File: src/rtl/primitive_pkg.sv
// Shared helpers for the primitive_* delay-line family: width math, modulo
// pointer arithmetic and tap-select classification.
package primitive_pkg;

    typedef enum logic [1:0] {
        TAP_FWD   = 2'd0,
        TAP_NORM  = 2'd1,
        TAP_CLAMP = 2'd2
    } tap_sel_e;

    function automatic int unsigned clog2(input int unsigned value);
        int unsigned res;
        res = 0;
        for (int unsigned i = 0; i < 32; i++) begin
            if ((64'd1 << i) < 64'(value)) begin
                res = i + 1;
            end
        end
        return res;
    endfunction

    // Operands are already reduced below len, so one conditional add suffices
    // and no power-of-two truncation is assumed.
    function automatic int unsigned mod_sub(input int unsigned a,
                                            input int unsigned b,
                                            input int unsigned len);
        return (a >= b) ? (a - b) : (a + len - b);
    endfunction

endpackage

File: src/rtl/primitive_sdp_ram.sv
// Simple dual-port RAM: one write port, one registered read port with an
// optional write-first bypass when both ports address the same slot.
module primitive_sdp_ram
    import primitive_pkg::*;
#(
    parameter int unsigned WIDTH       = 8,
    parameter int unsigned DEPTH       = 32,
    parameter int unsigned AW          = clog2(DEPTH),
    parameter bit          WRITE_FIRST = 1'b0
) (
    input  logic             i_clk,
    input  logic             i_en,
    input  logic             i_we,
    input  logic [AW-1:0]    i_waddr,
    input  logic [WIDTH-1:0] i_wdata,
    input  logic [AW-1:0]    i_raddr,
    output logic [WIDTH-1:0] o_rdata
);

    logic [WIDTH-1:0] r_mem [DEPTH];
    logic [WIDTH-1:0] r_rdata;

    always_ff @(posedge i_clk) begin
        if (i_en) begin
            if (i_we) begin
                r_mem[i_waddr] <= i_wdata;
            end
            if (WRITE_FIRST && i_we && (i_raddr == i_waddr)) begin
                r_rdata <= i_wdata;
            end else begin
                r_rdata <= r_mem[i_raddr];
            end
        end
    end

    assign o_rdata = r_rdata;

endmodule

File: src/rtl/primitive_sr_bram_vtap.sv
// BRAM-backed delay line with runtime tap select, fixed last-stage output,
// per-slot write masking and blanking of slots not written since reset.
module primitive_sr_bram_vtap
    import primitive_pkg::*;
#(
    parameter  int unsigned WIDTH  = 8,
    parameter  int unsigned LENGTH = 32,
    localparam int unsigned AW     = clog2(LENGTH),
    localparam int unsigned TW     = clog2(LENGTH + 1)
) (
    input  logic             i_EMUCLK,
    input  logic             i_RST,
    input  logic             i_CEN_n,
    input  logic             i_CNTRRST,
    input  logic             i_WR,
    input  logic [WIDTH-1:0] i_D,
    input  logic [TW-1:0]    i_TAP,
    output logic [WIDTH-1:0] o_Q_TAP,
    output logic [WIDTH-1:0] o_Q_LAST,
    output logic [AW-1:0]    o_SLOT,
    output logic             o_PRIMED
);

    localparam logic [AW-1:0] LAST_SLOT = AW'(LENGTH - 1);
    localparam logic [TW-1:0] TAP_MAX   = TW'(LENGTH);

    logic             w_en;
    logic [AW-1:0]    w_addr;
    logic [AW-1:0]    w_next_wp;
    tap_sel_e         w_tap_sel;
    logic [AW-1:0]    w_tap_dist;
    logic [AW-1:0]    w_tap_addr;
    logic [AW-1:0]    w_last_addr;
    logic             w_tap_vld;
    logic             w_last_vld;
    logic [WIDTH-1:0] w_tap_q;
    logic [WIDTH-1:0] w_last_q;

    logic [AW-1:0]     r_wp;
    logic [TW-1:0]     r_fill;
    logic [LENGTH-1:0] r_vld;
    logic              r_tap_vld;
    logic              r_last_vld;

    assign w_en      = ~i_CEN_n;
    assign w_addr    = i_CNTRRST ? '0 : r_wp;
    assign w_next_wp = (w_addr == LAST_SLOT) ? '0 : w_addr + AW'(1);

    always_comb begin
        if (i_TAP == '0) begin
            w_tap_sel = TAP_FWD;
        end else if (i_TAP > TAP_MAX) begin
            w_tap_sel = TAP_CLAMP;
        end else begin
            w_tap_sel = TAP_NORM;
        end

        case (w_tap_sel)
            TAP_FWD:   w_tap_dist = '0;
            TAP_CLAMP: w_tap_dist = LAST_SLOT;
            default:   w_tap_dist = AW'(i_TAP - TW'(1));
        endcase
    end

    assign w_tap_addr  = AW'(mod_sub(32'(w_addr), 32'(w_tap_dist), LENGTH));
    assign w_last_addr = AW'(mod_sub(32'(w_addr), LENGTH - 1, LENGTH));

    // The tap may read the slot being written this edge, so its valid bit
    // must follow the same write-first rule as the data bypass.
    assign w_tap_vld  = (i_WR && (w_tap_addr == w_addr)) ? 1'b1 : r_vld[w_tap_addr];
    assign w_last_vld = r_vld[w_last_addr];

    always_ff @(posedge i_EMUCLK or posedge i_RST) begin
        if (i_RST) begin
            r_wp       <= '0;
            r_fill     <= '0;
            r_vld      <= '0;
            r_tap_vld  <= 1'b0;
            r_last_vld <= 1'b0;
        end else if (w_en) begin
            r_wp <= w_next_wp;
            if (r_fill != TAP_MAX) begin
                r_fill <= r_fill + TW'(1);
            end
            if (i_WR) begin
                r_vld[w_addr] <= 1'b1;
            end
            r_tap_vld  <= w_tap_vld;
            r_last_vld <= w_last_vld;
        end
    end

    primitive_sdp_ram #(
        .WIDTH       (WIDTH),
        .DEPTH       (LENGTH),
        .AW          (AW),
        .WRITE_FIRST (1'b1)
    ) u_ram_tap (
        .i_clk   (i_EMUCLK),
        .i_en    (w_en),
        .i_we    (i_WR),
        .i_waddr (w_addr),
        .i_wdata (i_D),
        .i_raddr (w_tap_addr),
        .o_rdata (w_tap_q)
    );

    primitive_sdp_ram #(
        .WIDTH       (WIDTH),
        .DEPTH       (LENGTH),
        .AW          (AW),
        .WRITE_FIRST (1'b0)
    ) u_ram_last (
        .i_clk   (i_EMUCLK),
        .i_en    (w_en),
        .i_we    (i_WR),
        .i_waddr (w_addr),
        .i_wdata (i_D),
        .i_raddr (w_last_addr),
        .o_rdata (w_last_q)
    );

    // RAM read registers have no reset; the fabric valid flags gate them so
    // the outputs still clear asynchronously.
    assign o_Q_TAP  = r_tap_vld  ? w_tap_q  : '0;
    assign o_Q_LAST = r_last_vld ? w_last_q : '0;
    assign o_SLOT   = r_wp;
    assign o_PRIMED = (r_fill == TAP_MAX);

endmodule

File: config.mk
export PLATFORM = asap7
export DESIGN_NAME = primitive_sr_bram_vtap
export DESIGN_NICKNAME = d
export VERILOG_FILES = /design/src/rtl/primitive_pkg.sv /design/src/rtl/primitive_sdp_ram.sv /design/src/rtl/primitive_sr_bram_vtap.sv
export SDC_FILE = /design/constraint.sdc
export NUM_CORES = 1
export LEC_CHECK = 0
export BUFFER_PORTS_ARGS = -buffer_cell BUFx2_ASAP7_75t_R
export CORE_MARGIN = 0.5
export CORE_UTILIZATION = 61
export CORNER = WC
export DETAILED_ROUTE_END_ITERATION = 10
export PLACE_DENSITY = 0.8
export RECOVER_POWER = 100
export SLEW_MARGIN = 15
export SYNTH_ARGS = -nofsm -noshare
export SYNTH_HDL_FRONTEND = slang
export SYNTH_SLANG_ARGS = --single-unit
File: constraint.sdc
# times in ps, capacitances in fF
create_clock -name i_EMUCLK -period 1095 [get_ports i_EMUCLK]
set_input_delay 109.5 -clock i_EMUCLK [delete_from_list [all_inputs] [get_ports i_EMUCLK]]
set_output_delay 109.5 -clock i_EMUCLK [all_outputs]
set_load 0.5 [all_outputs]
# Word-level counts from Yosys, hierarchy flattened

Memories as Yosys holds them, arrays and structs flattened. A register that Yosys moved wholly into a read port is not among the register bits.
Cells that the tools add are included.
Widths: inputs -> output; s select.

Add/sub/neg operators: 8
$lt $le $gt $ge: 7
Equal/unequal tests: 5
Multiplexer cells: 19
Bitwise operators: 2
Reductions and logical operators: 8

Operators with widths:

| operator            | number |
|---|---|
| $or 32x32->32       | 1 |
| $mux 5              | 4 |
| $lt 5x6->1 const B  | 3 |
| $mux 8              | 2 |
| $add 5x1->5 const B | 2 |
| $bmux 1 s5          | 2 |
| $pmux 5 s2          | 1 |
| $sub 5x5->5         | 2 |
| $sub 5x5->5 const B | 2 |
| $mux 1              | 7 |
| $add 6x1->6 const B | 1 |
| $eq 6x6->1 const B  | 1 |
| $gt 6x6->1 const B  | 1 |
| $logic_not 6->1     | 1 |
| $ne 6x6->1 const B  | 1 |
| $demux 1 s5         | 1 |
| $eq 5x5->1          | 1 |
| $eq 5x5->1 const B  | 1 |
| $ge 5x1->1 const B  | 1 |
| $ge 5x5->1          | 1 |
| $ge 5x5->1 const B  | 1 |
| $sub 5x1->5 const B | 1 |
| $mux 2              | 2 |
| $reduce_and 2->1    | 2 |
| 5 further kinds     | 7 |

Register bits: 45
RAM bits: 512
Input bits: 19
Output and inout bits: 22
Logic and storage cells: 56
Memories: 2

Memory list:

| memory           | words | bits a word | rd ports | clocked after Yosys merged registers in | write ports | RTL line                | RTL |
|---|---|---|---|---|---|---|---|
| u_ram_last.r_mem | 32    | 8           | 1        | 1                                       | 1           | primitive_sdp_ram.sv:20 | `logic [WIDTH-1:0] r_mem [DEPTH];` |
| u_ram_tap.r_mem  | 32    | 8           | 1        | 1                                       | 1           | primitive_sdp_ram.sv:20 |  |

# Depth between registers and ports, before layout

Gate-level depths: netlist of run 1.

Word-level depth: 10
Gate-level depth with buffers: 15
Mapped depth without buffers: 10

# Cells and area by module

A second synthesis of run 1 with hierarchy kept.

Cells, all modules: 3171
Area total of the unflattened synthesis: 407.380 um^2

Modules (own cells, without submodules):

| module                          | times used | cells an instance | area each (um^2) | sequential area each (um^2) |
|---|---|---|---|---|
| primitive_sdp_ram at u_ram_tap  | 1          | 1407              | 178.707          | 76.982 |
| primitive_sdp_ram at u_ram_last | 1          | 1370              | 177.599          | 76.982 |
| primitive_sr_bram_vtap          | 1          | 394               | 51.074           | 17.059 |

# Worst setup path after synthesis of run 1

OpenSTA, ideal clock, no wires.

Path type: in2reg
From: input i_CNTRRST
To: register r_tap_vld
Setup time: 37.1 ps
Arrival time: 772.0 ps
Required time: 1057.9 ps
Slack: 285.9 ps
Stages: 15
Buffers on the path: 6
Cell sequence: OR2x2 > BUFx2 > BUFx2 > BUFx2 > AND2x2 > FAx1 > BUFx2 > INVx1 > BUFx2 > BUFx2 > OA211x2 > NOR2x1 > AO221x1 > AO32x1 > AOI21x1

Longest elaborated chain between the ends: 7
Elaborated cells between the ends (all ways): 11
Classes of those cells: add/sub: 3; order compare: 1; eq/ne: 1; mux: 5; reduce/logical: 1

RTL lines:

| element                                                                  | RTL line                     | RTL |
|---|---|---|
| start, declared                                                          | primitive_sr_bram_vtap.sv:14 | `input logic i_CNTRRST,` |
| $mux 5 (*)                                                               | primitive_sr_bram_vtap.sv:46 | `assign w_addr = i_CNTRRST ? '0 : r_wp;` |
| $add 5x1->5                                                              | primitive_pkg.sv:27          | `return (a >= b) ? (a - b) : (a + len - b);` |
| $sub 5x5->5                                                              | primitive_pkg.sv:27          |  |
| $mux 5                                                                   | primitive_pkg.sv:27          |  |
| $bmux 1 s5 / $eq 5x5->1 (equally long branches)                          | -                            |  |
| $mux 1 (implied by the code) / $logic_and 1x1->1 (equally long branches) | -                            |  |
| $mux 1 (*)                                                               | primitive_sr_bram_vtap.sv:70 | `assign w_tap_vld = (i_WR && (w_tap_addr == w_addr)) ? 1'b1 : r_vld[w_tap_addr];` |
| end signal, assigned                                                     | primitive_sr_bram_vtap.sv:88 | `r_tap_vld <= w_tap_vld;` |
| end, declared                                                            | primitive_sr_bram_vtap.sv:42 | `logic r_tap_vld;` |

Every way passes the cells marked *; elsewhere a longest branch is shown, timed or not. The select of a mux whose other input is x is not followed.
A chain may end at the register's enable or synchronous reset.

# Worst setup path after layout of run 1

From: register r_wp[0] (netlist: o_SLOT[0])
To: register u_ram_tap.r_rdata[3] (netlist: u_ram_tap.o_rdata[3]) (read register of u_ram_tap.r_mem)

Longest elaborated chain between the ends: 4
Elaborated cells between the ends (all ways): 6
Classes of those cells: add/sub: 3; order compare: 1; mux: 2

RTL lines:

| element                | RTL line                     | RTL |
|---|---|---|
| start, declared        | primitive_sr_bram_vtap.sv:39 | `logic [AW-1:0] r_wp;` |
| start signal, assigned | primitive_sr_bram_vtap.sv:81 | `r_wp <= w_next_wp;` |
| $mux 5 (*)             | primitive_sr_bram_vtap.sv:46 |  |
| $add 5x1->5            | primitive_pkg.sv:27          |  |
| $sub 5x5->5            | primitive_pkg.sv:27          |  |
| $mux 5 (*)             | primitive_pkg.sv:27          |  |
| end, declared          | primitive_sdp_ram.sv:21      | `logic [WIDTH-1:0] r_rdata;` |

Every way passes the cells marked *; elsewhere a longest branch is shown, timed or not.

==> results of run 1 <==
==> how the worst min path moves through the flow <==
| stage | startpoint | endpoint | cells after the start |
|---|---|---|---|
| 2_1_floorplan | u_ram_last.o_rdata[0]$_DFFE_PN_ | u_ram_last.o_rdata[0]$_DFFE_PN_ | 1 |
| 3_3_place_gp | u_ram_last.o_rdata[4]$_DFFE_PN_ | u_ram_last.o_rdata[4]$_DFFE_PN_ | 1 |
| 3_5_place_dp | u_ram_last.o_rdata[4]$_DFFE_PN_ | u_ram_last.o_rdata[4]$_DFFE_PN_ | 1 |
| 4_1_cts | i_D[4] | u_ram_tap.r_mem[1][4]$_DFFE_PP_ | 2 |
| 5_1_grt | i_D[4] | u_ram_tap.r_mem[14][4]$_DFFE_PP_ | 2 |
| 6_report | i_D[4] | u_ram_tap.r_mem[13][4]$_DFFE_PP_ | 2 |
==> report_power, final <==
part / total, mW / internal, mW / switching (mW)
Clock: 0.219 / 0.122 / 0.0970
Sequential: 0.379 / 0.335 / 0.0428
Combinational: 0.300 / 0.159 / 0.139
==> cells by family (layout without fill, tap and decap cells) <==
logic type | count (synthesis) | count (layout) | share of synthesized area (%)
other cells | 1 | 45 | 0.0159
compound gates | 744 | 744 | 27.4
buf+inv | 283 | 196 | 7.19
simple gates | 899 | 899 | 29.2
flops | 317 | 317 | 35.1
xor+xnor | 16 | 16 | 0.935
fa+ha+maj | 3 | 3 | 0.170
==> registers in the layout, indices dropped and copies added, names as in the netlist <==
register,cells
u_ram_last.o_rdata,8
r_last_vld,1
r_vld,32
r_fill,6
u_ram_tap.o_rdata,8
u_ram_last.r_mem,8
r_tap_vld,1
u_ram_tap.r_mem,248
o_SLOT,5
==> final cells by class <==
| class | count | area, um2 |
|---|---|---|
| Sequential cell | 317 | 96.4 |
| Clock inverter | 2 | 0.0875 |
| Fill cell | 2309 | 167 |
| Tie cell | 45 | 1.97 |
| Inverter | 54 | 2.43 |
| Tap cell | 156 | 4.55 |
| Timing Repair Buffer | 73 | 5.88 |
| Multi-Input combinational cell | 1662 | 158 |
| Clock buffer | 67 | 9.45 |
==> metrics by stage <==
stage,cells,hold slack [ps],setup slack (ps)
after floorplan,2307,75.9,286
after global routing,2376,5.02,124
after CTS,2373,12.3,260
after global placement,2303,81.5,262
final,2376,14.8,135
after detailed placement,2303,81.0,251
==> routing by layer <==
layer | up-vias | share of wire (%)
M7 | - | 0
M4 | 202 | 19
M6 | 0 | 0
M1 | 7777 | -
M5 | 2 | 2.8
M3 | 2294 | 48
M2 | 11400 | 31
==> cell usage in the layout, fill, tap and decap left out, drive strengths merged, types with 40 or more instances in the layout <==
| cell | instances |
|---|---|
| INV | 56 |
| NAND2 | 57 |
| OA21 | 42 |
| DFFASRHQN | 45 |
| BUF | 140 |
| AO221 | 45 |
| AO21 | 476 |
| OR4 | 40 |
| OA211 | 133 |
| TIEHI | 45 |
| NOR2 | 251 |
| AND2 | 212 |
| OR3 | 160 |
| AND3 | 154 |
| DFFHQN | 272 |
==> summary.log, run 1 <==
[outcome] result of the run finished with violations
[outcome] violated checks slew limit
[sta] total setup violations reported at the end of the flow 0
[placed_design] RePlAce Congestion 0.637
[floorplanning] Top Ports 41
[yosys] register bit total from synthesis 317
[yosys] Synth async-reset ratio 14.2%
[sta] total negative setup slack 0 ps
[cts] TritonCTS buffer count 40
[global_route] pin count of the biggest net entering global routing 90
[floorplanning] count of standard-cell rows 78
[setup_path] capturing element type of the critical path register
[cts] count of H-tree levels built during CTS 2
[floorplanning] Die Height 22.2 um
[setup_path] critical path, cell by cell OR2x2, AND2x2, FAx1, INVx4, BUFx2, AND3x1, OR4x1, AO221x1, AOI211x1, OR3x2
[global_route] grt M4 use 7.33%
[cts] CTS Root Cell BUFx4_ASAP7_75t_R
[setup_path] critical path type reg -> reg
[drt] routed via count 21700
[yosys] synthesized area divided by synthesized cell count 0.121 um2
[hold_path] class of the tightest hold or removal check in -> reg
[yosys] largest area contributor in the synthesized netlist DFFHQNx1_ASAP7_75t_R
[global_route] global routing usage on M3 35.5%
[drt] M2 routed wirelength after detailed routing 2.24 mm
[setup_path] type of element launching the critical path register
[sta] min cycle time layout 960 ps
[sta] RSZ-0062 raised after global routing false
[drt] post-DR vias/cell 9.12
[yosys] cell area after technology mapping 275 um2
[floorplanning] horizontal extent of the die 22.2 um
[floorplanning] die footprint 494 um2
[cts] Sink Count 317
[yosys] cell with the most instances after synthesis AO21x1_ASAP7_75t_R
[global_route] routing layer with the top usage in global route M2
[drt] number of nets still failing antenna checks after routing 0
[job] Max Cap Violations 0
[sta] Max Fclk 1040 MHz
[placed_design] cell area after placement 269 um2
[setup_path] critical path required time 1238 ps
[setup_path] total buffers and inverters traversed by the critical path 2
[drt] average wire per standard cell 3.09 um
[finish] post-layout utilization of the core 62.6%
[global_route] total overflow reported by the global router 0
[drt] number of iterations in the first detailed-routing pass 5
[drt] routed wl M4 1.41 mm
[setup_path] cell with the biggest individual delay on the critical path BUFx2_ASAP7_75t_R
[placed_design] HPWL after DPL 4.52 mm
[yosys] top_reg_cell synth DFFHQNx1_ASAP7_75t_R
[pwr] power density over the cells 3220 mW/mm2
[yosys] Yosys warnings 1
[global_route] vias in the first global route 18700
[drt] total length of routed M3 wires 3.49 mm
[finish] layout overhead on the synthesized area 1.68%
[setup_path] origin of the critical flop-to-flop path o_SLOT[0]$_DFFE_PP0N_
[cts] cts repair resizes 0
[yosys] sequential element share of the synthesized area 35.1%
[yosys] Cells after Synth 2263
[setup_path] critical path depth in cells 10
[setup_path] CP endpoint u_ram_tap.o_rdata[3]$_DFFE_PN_
[global_route] overall routing resource usage 17.7%
[yosys] most area-consuming cells after synthesis DFFHQNx1_ASAP7_75t_R 29%, AO21x1_ASAP7_75t_R 15%, NOR2x1_ASAP7_75t_R 8.0%
[drt] Total Routed Length 7.34 mm
[floorplanning] placeable core area 446 um2
[sta] final cycle utilization of the critical path 87.6%
[sta] total count of max-transition violations in the final report 75
[finish] Nets 2213
[drt] DRC violation count after routing 0
[finish] Final Cell Area 279 um2
[global_route] M2 track utilization from global routing 40.6%
[setup_path] r2r setup slk 135 ps
[setup_path] maximum fanout count along the critical path 45
[cts] CTS tree built
[pwr] total power of the final layout 0.898 mW
[yosys] top-area cell type share of the netlist area 28.9%
[setup_path] peak per-stage delay on the critical path 159 ps
[sta] slew of the pin with the lowest slew margin 429 ps
[pwr] Max IR drop VDD 1750 uV
[yosys] Post-synth top cells 475 x AO21x1_ASAP7_75t_R, 272 x DFFHQNx1_ASAP7_75t_R, 251 x NOR2x1_ASAP7_75t_R
[cts] buffers from clock root to sink, at most 3
[cts] post-CTS setup-driven buffer insertion count 0
[cts] cts hold-fix bufs 1
[sta] Worst Skew 11.3 ps
[cts] insertion delay of the later-clocked pin in the worst-skew pair 151 ps
[floorplanning] Initial Util 61.6%
[pwr] leakage 3460 nW
[setup_path] count of cells along the worst register-to-register path 10
[placed_design] number of port buffers 40
[drt] initial detailed-routing violation count 731
[sta] number of endpoints with negative hold slack in the final report 0
[finish] fraction of final layout cells sized beyond drive strength 1 26.0%
[cts] clock edge transition at the registers on the reported setup and hold paths 25 ps
[finish] antenna fix cells 0
[global_route] global-route wire length before repair 10.8 mm
[setup_path] CP Data Arrival Time 1102 ps
[sta] Max-Slew Margin vs Limit -34.2%
[setup_path] Largest delay share family, worst path simple AND/OR/NAND/NOR gates
[yosys] distinct cell type count after synthesis 41
[setup_path] endpoint of the lowest-slack register-to-register path u_ram_tap.o_rdata[3]$_DFFE_PN_
[setup_path] launching element of the worst setup path o_SLOT[0]$_DFFE_PP0N_
Note: power is estimated with default switching activity, not from simulation.
==> inputs of run 2 (changes only) <==
PLACE_DENSITY = 0.81   (was 0.8)
SYNTH_HIERARCHICAL = 1   (was default)
SYNTH_MINIMUM_KEEP_SIZE = 0   (was default)
==> summary.log, run 2 <==
[floorplanning] horizontal extent of the die 26.8 um [+21%]
[global_route] total overflow reported by the global router 0 [unchanged]
[setup_path] cell with the biggest individual delay on the critical path DFFASRHQNx1_ASAP7_75t_R
[yosys] top-area cell type share of the netlist area 37.8% [+8.9 points]
[setup_path] type of element launching the critical path register
[drt] average wire per standard cell 2.48 um [-20%]
[placed_design] number of port buffers 40 [unchanged]
[sta] total setup violations reported at the end of the flow 0 [unchanged]
[setup_path] CP Data Arrival Time 1157 ps [+54 ps]
[drt] DRC violation count after routing 0 [unchanged]
[yosys] top_reg_cell synth DFFHQNx1_ASAP7_75t_R
[sta] number of endpoints with negative hold slack in the final report 0 [unchanged]
[yosys] distinct cell type count after synthesis 50 [+22%]
[finish] layout overhead on the synthesized area 1.53%
[setup_path] launching element of the worst setup path o_SLOT[0]$_DFFE_PP0N_
[finish] Nets 3088 [+40%]
[yosys] Synth async-reset ratio 7.85% [-6.3 points]
[drt] total length of routed M3 wires 4.22 mm [+21%]
[yosys] largest area contributor in the synthesized netlist DFFHQNx1_ASAP7_75t_R
[setup_path] peak per-stage delay on the critical path 132 ps [-27 ps]
[yosys] register bit total from synthesis 573 [+81%]
[cts] buffers from clock root to sink, at most 3 [unchanged]
[global_route] global-route wire length before repair 12.7 mm [+18%]
[hold_path] HP Start i_CEN_n
[hold_path] class of the tightest hold or removal check in -> reg
[drt] post-DR vias/cell 8.24 [-9.7%]
[finish] antenna fix cells 0 [unchanged]
[cts] insertion delay of the later-clocked pin in the worst-skew pair 149 ps [-2 ps]
[sta] RSZ-0062 raised after global routing false
[drt] number of iterations in the first detailed-routing pass 4 [-1]
[sta] min cycle time layout 1018 ps [+58.1 ps]
[drt] routed via count 27400 [+27%]
[yosys] synthesized area divided by synthesized cell count 0.128 um2 [+5.9%]
[sta] final cycle utilization of the critical path 92.9% [+5.3 points]
[drt] routed wl M4 784 um [-44%]
[finish] fraction of final layout cells sized beyond drive strength 1 24.3% [-1.7 points]
[placed_design] RePlAce Congestion 0.612 [-3.8%]
[drt] M2 routed wirelength after detailed routing 3.10 mm [+38%]
[pwr] Max IR drop VDD 2040 uV [+17%]
[yosys] sequential element share of the synthesized area 42.0% [+6.9 points]
[drt] highest routed metal layer M5
[pwr] leakage 4770 nW [+38%]
[yosys] Post-synth top cells 589 x NAND2x1_ASAP7_75t_R, 528 x DFFHQNx1_ASAP7_75t_R, 325 x AO21x1_ASAP7_75t_R
[yosys] cell with the most instances after synthesis NAND2x1_ASAP7_75t_R
[setup_path] critical path required time 1234 ps [-4 ps]
[cts] cts repair resizes 0 [unchanged]
[setup_path] cell seen most often among critical-path stages INVx1_ASAP7_75t_R
[setup_path] maximum fanout count along the critical path 9 [-80%]
[sta] total count of max-transition violations in the final report 63 [-16%]
[floorplanning] Initial Util 61.7% [+0.069 points]
[floorplanning] Top Ports 41 [unchanged]
[floorplanning] placeable core area 661 um2 [+48%]
[sta] Max-Slew Margin vs Limit -51.1% [-17 points]
[setup_path] capturing element type of the critical path register
[global_route] pin count of the biggest net entering global routing 69 [-23%]
[sta] slew of the pin with the lowest slew margin 483 ps [+54.0 ps]
[floorplanning] Die Height 26.8 um [+21%]
[cts] Sink Count 573 [+81%]
[setup_path] origin of the critical flop-to-flop path o_SLOT[0]$_DFFE_PP0N_
[setup_path] critical path type reg -> reg
[global_route] overall routing resource usage 13.3% [-4.4 points]
[job] Max Cap Violations 0 [unchanged]
[drt] initial detailed-routing violation count 824 [+13%]
[cts] TritonCTS buffer count 31 [-23%]
[outcome] result of the run finished with violations
[yosys] cell area after technology mapping 407 um2 [+48%]
[placed_design] HPWL after DPL 5.43 mm [+20%]
[yosys] most area-consuming cells after synthesis DFFHQNx1_ASAP7_75t_R 38%, NAND2x1_ASAP7_75t_R 13%, AO21x1_ASAP7_75t_R 7.0%
[setup_path] count of cells along the worst register-to-register path 16 [+6]
[cts] CTS tree built
[floorplanning] die footprint 720 um2 [+46%]
[cts] count of H-tree levels built during CTS 1 [-1]
[sta] Worst Skew 18.3 ps [+6.97 ps]
[drt] Total Routed Length 8.25 mm [+12%]
[pwr] total power of the final layout 1.42 mW [+58%]
[yosys] Cells after Synth 3171 [+40%]
[sta] total negative setup slack 0 ps [unchanged]
[pwr] power density over the cells 3440 mW/mm2 [+6.9%]
[finish] number of fillers in the final layout 3304 [+43%]
[setup_path] endpoint of the lowest-slack register-to-register path u_ram_tap/o_rdata[7]$_DFFE_PP_
[cts] clock edge transition at the registers on the reported setup and hold paths 26 ps [about the same]
[cts] CTS Root Cell BUFx8_ASAP7_75t_R
[floorplanning] count of standard-cell rows 95 [+22%]
[yosys] Yosys warnings 34 [+33]
[outcome] violated checks slew limit
[finish] registers with the highest flip-flop counts u_ram_last/r_mem (256), u_ram_tap/r_mem (256), r_vld (32)
[hold_path] worst hold endpoint o_SLOT[3]$_DFFE_PP0N_
[finish] commonest cells after routing, fill and taps aside 589 x NAND2x1_ASAP7_75t_R, 528 x DFFHQNx1_ASAP7_75t_R, 325 x AO21x1_ASAP7_75t_R, 267 x OA21x2_ASAP7_75t_R, 255 x NOR2x1_ASAP7_75t_R
[finish] commonest non-fill, non-tap cell in the layout NAND2x1_ASAP7_75t_R
[setup_path] critical path, cell by cell NOR2x1, INVx1, AND2x2, FAx1, INVx1, FAx1, INVx1, OR3x1, AO21x1, NAND2x1, XNOR2x2, INVx1, OR5x1, AND2x2, OA211x2, AO221x1
[hold_path] worst hold path cell count 2 [unchanged]
[drt] number of nets still failing antenna checks after routing 0 [unchanged]
[setup_path] r2r setup slk 77 ps [-58 ps]
[global_route] vias in the first global route 24500 [+30%]
[sta] Max Fclk 983 MHz [-5.7%]
==> run 2: worst max-delay path by stage <==
stage / end / slack [ps] / depth (start not counted)
after global placement: u_ram_tap/o_rdata[3]$_DFFE_PP_ / 101 / 17
after detailed placement: u_ram_tap/o_rdata[5]$_DFFE_PP_ / 85 / 17
after floorplan: u_ram_tap/o_rdata[6]$_DFFE_PP_ / 174 / 13
after CTS: u_ram_tap/o_rdata[3]$_DFFE_PP_ / 120 / 16
final: u_ram_tap/o_rdata[7]$_DFFE_PP_ / 77 / 16
after global routing: u_ram_tap/o_rdata[7]$_DFFE_PP_ / 54 / 16
==> run 2: logic make-up after synthesis <==
| group | share of synthesized area (%) |
|---|---|
| DFF | 42.0 |
| xor gates and xnor gates | 0.594 |
| AOI/OAI and AO/OA | 23.2 |
| and+or+nand+nor | 26.2 |
| buffers and inverters | 7.95 |
| other | 0.0107 |
| adders and majority gates | 0.132 |
==> run 2: cell type report <==
type | instances | area, um2 | area share (%)
repair buffers | 74 | 5.98 | 1.45
flip-flops and latches | 573 | 171 | 41.3
multi-input cells | 2108 | 204 | 49.3
clock inverters | 12 | 1.28 | 0.310
inverters | 234 | 10.5 | 2.55
clock buffers | 45 | 11.9 | 2.89
well taps | 238 | 6.94 | 1.68
tie cells | 45 | 1.97 | 0.476
==> run 2: report_power, final <==
group	internal, mW	leakage, nW	switching [mW]
Sequential	0.632	1840	0.0573
Combinational	0.203	2660	0.172
Clock	0.184	274	0.169
==> run 2: timing repair <==
item / 4_1_cts / 5_1_grt
hold buffers: 2 / 0
setup buffers: 0 / 0
endpoints found under the hold margin: 14 / 0
==> run 2: worst max-delay path, delay by kind of cell, from the launching register on <==
kind                       cells  cell delay [ps]
and+or+nand+nor                6              378
buffers and inverters          4              164
AOI/OAI and AO/OA              3              150
DFF                            1              132
adders and majority gates      2              125
xor gates and xnor gates       1               52
==> run 2: routing by layer <==
| layer | up-vias | track usage (%) |
|---|---|---|
| M1 | 10400 | - |
| M2 | 15100 | 32.2 |
| M3 | 1786 | 28.4 |
| M4 | 126 | 1.91 |
| M5 | 0 | 1.73 |
| M6 | 0 | 0 |
| M7 | - | 0 |
==> run 2: through the flow <==
step / cell area (um2) / setup slack [ps] / hold WS (ps) / std cells / utilization [%]
CTS: 413 / 120 / 20.6 / 3327 / 62.6
floorplan: 409 / 174 / 77.6 / 3215 / -
global placement: 400 / 101 / 81.4 / 3268 / 60.6
detailed placement: 400 / 85.3 / 81.8 / 3268 / 60.6
global route: 414 / 54.3 / 19.9 / 3329 / 62.6
finish: 414 / 77.3 / 26.8 / 3329 / 62.6
==> inputs of run 3 (changes only) <==
ABC_AREA = 1   (was default)
==> summary.log, run 3 <==
[outcome] result of the run finished with violations
[outcome] violated checks slew limit
[floorplanning] Initial Util 61.4% [-0.31 points]
[pwr] leakage 5430 nW [+14%]
[setup_path] Largest delay share family, worst path simple AND/OR/NAND/NOR gates
[placed_design] RePlAce Congestion 0.583 [-4.8%]
[drt] M2 routed wirelength after detailed routing 3.51 mm [+13%]
[yosys] distinct cell type count after synthesis 43 [-14%]
[yosys] synthesized area divided by synthesized cell count 0.131 um2 [+1.9%]
[setup_path] launching element of the worst setup path o_SLOT[0]$_DFFE_PP0N_
[finish] commonest non-fill, non-tap cell in the layout NAND2x1_ASAP7_75t_R
[drt] routed via count 29000 [+5.9%]
[drt] number of iterations in the first detailed-routing pass 4 [unchanged]
[sta] min cycle time layout 1023 ps [+4.98 ps]
[drt] post-DR vias/cell 7.87 [-4.4%]
[finish] Nets 3430 [+11%]
[sta] final cycle utilization of the critical path 93.4% [+0.45 points]
[sta] total count of max-transition violations in the final report 109 [+73%]
[drt] DRC violation count after routing 0 [unchanged]
[setup_path] type of element launching the critical path register
[setup_path] capturing element type of the critical path register
[yosys] cell area after technology mapping 456 um2 [+12%]
[cts] CTS Root Cell BUFx8_ASAP7_75t_R
[global_route] vias in the first global route 25300 [+3.3%]
[yosys] cell with the most instances after synthesis DFFHQNx1_ASAP7_75t_R
[drt] Total Routed Length 9.26 mm [+12%]
[yosys] top-area cell type share of the netlist area 33.7% [-4.0 points]
[placed_design] Post-Place Cells 3624 [+11%]
[cts] TritonCTS buffer count 34 [+9.7%]
[job] Max Cap Violations 0 [unchanged]
[sta] total setup violations reported at the end of the flow 0 [unchanged]
[sta] number of endpoints with negative hold slack in the final report 0 [unchanged]
[setup_path] critical path type reg -> reg
[setup_path] cell with the biggest individual delay on the critical path INVx2_ASAP7_75t_R
[global_route] pin count of the biggest net entering global routing 77 [+12%]
[sta] Max Fclk 978 MHz [-0.49%]
[yosys] Post-synth top cells 528 x DFFHQNx1_ASAP7_75t_R, 506 x NAND2x1_ASAP7_75t_R, 397 x NOR2x1_ASAP7_75t_R
[cts] cts repair resizes 0 [unchanged]
[drt] initial detailed-routing violation count 526 [-36%]
[yosys] Synth async-reset ratio 7.85% [unchanged]
[setup_path] critical path required time 1198 ps [-36 ps]
[cts] Sink Count 573 [unchanged]
[yosys] sequential element share of the synthesized area 37.5% [-4.5 points]
[cts] buffers from clock root to sink, at most 3 [unchanged]
[yosys] largest area contributor in the synthesized netlist DFFHQNx1_ASAP7_75t_R
[setup_path] total buffers and inverters traversed by the critical path 5 [+1]
[yosys] top_reg_cell synth DFFHQNx1_ASAP7_75t_R
[placed_design] number of port buffers 40 [unchanged]
[sta] RSZ-0062 raised after global routing false
[drt] number of nets still failing antenna checks after routing 0 [unchanged]
[global_route] global-route wire length before repair 14.0 mm [+10%]
[sta] Worst Skew 13.5 ps [-4.84 ps]
[floorplanning] Top Ports 41 [unchanged]
[global_route] total overflow reported by the global router 0 [unchanged]
[finish] fraction of final layout cells sized beyond drive strength 1 18.4% [-5.9 points]
[placed_design] HPWL after DPL 6.01 mm [+11%]
[finish] commonest cells after routing, fill and taps aside 570 x NAND2x1_ASAP7_75t_R, 528 x DFFHQNx1_ASAP7_75t_R, 400 x NOR2x1_ASAP7_75t_R, 388 x OA21x2_ASAP7_75t_R, 343 x AO21x1_ASAP7_75t_R
[yosys] most area-consuming cells after synthesis DFFHQNx1_ASAP7_75t_R 34%, NAND2x1_ASAP7_75t_R 9.7%, OA21x2_ASAP7_75t_R 8.7%
[pwr] total power of the final layout 1.31 mW [-8.0%]
[yosys] register bit total from synthesis 573 [unchanged]
[cts] insertion delay of the later-clocked pin in the worst-skew pair 131 ps [-18 ps]
[hold_path] class of the tightest hold or removal check in -> reg
[finish] layout overhead on the synthesized area -1.52%
[finish] Finished Layout Cells 3686 [+11%]
[setup_path] CP Data Arrival Time 1126 ps [-31 ps]
[floorplanning] Die Height 28.3 um [+5.6%]
[pwr] Max IR drop VDD 3430 uV [+68%]
[cts] clock edge transition at the registers on the reported setup and hold paths 23 ps [-2 ps]
[cts] cts hold-fix bufs 0 [-2]
[yosys] Yosys warnings 34 [unchanged]
[cts] count of H-tree levels built during CTS 2 [+1]
[drt] total length of routed M3 wires 4.67 mm [+11%]
[finish] registers with the highest flip-flop counts u_ram_last/r_mem (256), u_ram_tap/r_mem (256), r_vld (32)
[setup_path] maximum fanout count along the critical path 22 [+13]
[floorplanning] die footprint 804 um2 [+12%]
[finish] antenna fix cells 0 [unchanged]
[global_route] overall routing resource usage 13.7% [+0.45 points]
[sta] Max-Slew Margin vs Limit -84.8% [-34 points]
[floorplanning] count of standard-cell rows 101 [+6.3%]
[sta] total negative setup slack 0 ps [unchanged]
[cts] post-CTS setup-driven buffer insertion count 0 [unchanged]
[floorplanning] placeable core area 744 um2 [+13%]
[drt] average wire per standard cell 2.51 um [+1.3%]
[floorplanning] horizontal extent of the die 28.3 um [+5.6%]
[drt] routed wl M4 943 um [+20%]
[setup_path] origin of the critical flop-to-flop path o_SLOT[0]$_DFFE_PP0N_
[sta] slew of the pin with the lowest slew margin 592 ps [+108 ps]
[setup_path] critical path, cell by cell NOR2x2, INVx6, NAND3x2, INVx1, FAx1, INVx1, FAx1, INVx1, NOR2x1, OAI21x1, NAND2x2, INVx2, AOI21x1, OAI21x1, AOI21x1, NAND2x1, AOI21x1
[pwr] power density over the cells 2910 mW/mm2 [-15%]
[cts] CTS tree built
[hold_path] HP Start i_CEN_n
[yosys] Cells after Synth 3485 [+9.9%]
[setup_path] peak per-stage delay on the critical path 132 ps [about the same]
==> run 3: area by class of cell <==
cell class                 instances  area, um2
timing repair buffer              82       7.12
clock buffer                      52       14.4
fill                            3875        294
inverter                         354       16.1
sequential                       573        171
clock inverter                     8      0.948
tie                               45       1.97
multi-input combinational       2319        230
tap                              253       7.38
==> run 3: through the flow <==
stage                     worst slack (ps)  hold WS [ps]  utilization (%)  instance area [um2]
after global routing                  36.2          20.7             60.4                  449
final                                 72.4          28.6             60.4                  449
after floorplan                        243          91.7                -                  458
after detailed placement              69.8          95.9             58.8                  437
after global placement                83.7          95.5             58.8                  437
after CTS                             92.3          10.0             60.9                  453
==> run 3: cells by family after synthesis <==
kind of cell	count (synthesis)	share of synthesized area, %
compound gates	1232	28.6
simple gates	1067	22.1
buf+inv	592	11.1
flops	573	37.5
xor+xnor	18	0.633
fa+ha+maj	2	0.0895
other cells	1	0.00959
==> run 3: final timing paths <==
kind,to,slack [ps],cells past startpoint
max,u_ram_tap/o_rdata[3]$_DFFE_PP_,72,17
min,o_SLOT[4]$_DFFE_PP0N_,29,2
max reg2reg,u_ram_tap/o_rdata[3]$_DFFE_PP_,72,17
min reg2reg,u_ram_tap/r_mem[20][5]$_DFFE_PP_,97,2
max in group asynchronous,r_vld[25]$_DFFE_PP0P_,832,3
min in group asynchronous,r_fill[2]$_DFFE_PP0P_,57,2
==> run 3: power by group <==
part	total [mW]	internal, mW	switching (mW)
clock	0.394	0.220	0.174
sequential	0.578	0.551	0.0252
combinational	0.336	0.136	0.197
total	1.31	0.906	0.397
==> run 3: per-layer routing <==
layer	vias up	share of wire (%)	global-route usage, %
M4	147	10	2.15
M2	16200	38	34.1
M7	-	0	0
M1	11000	-	-
M5	0	1.5	1.68
M6	0	0	0
M3	1695	50	28.9
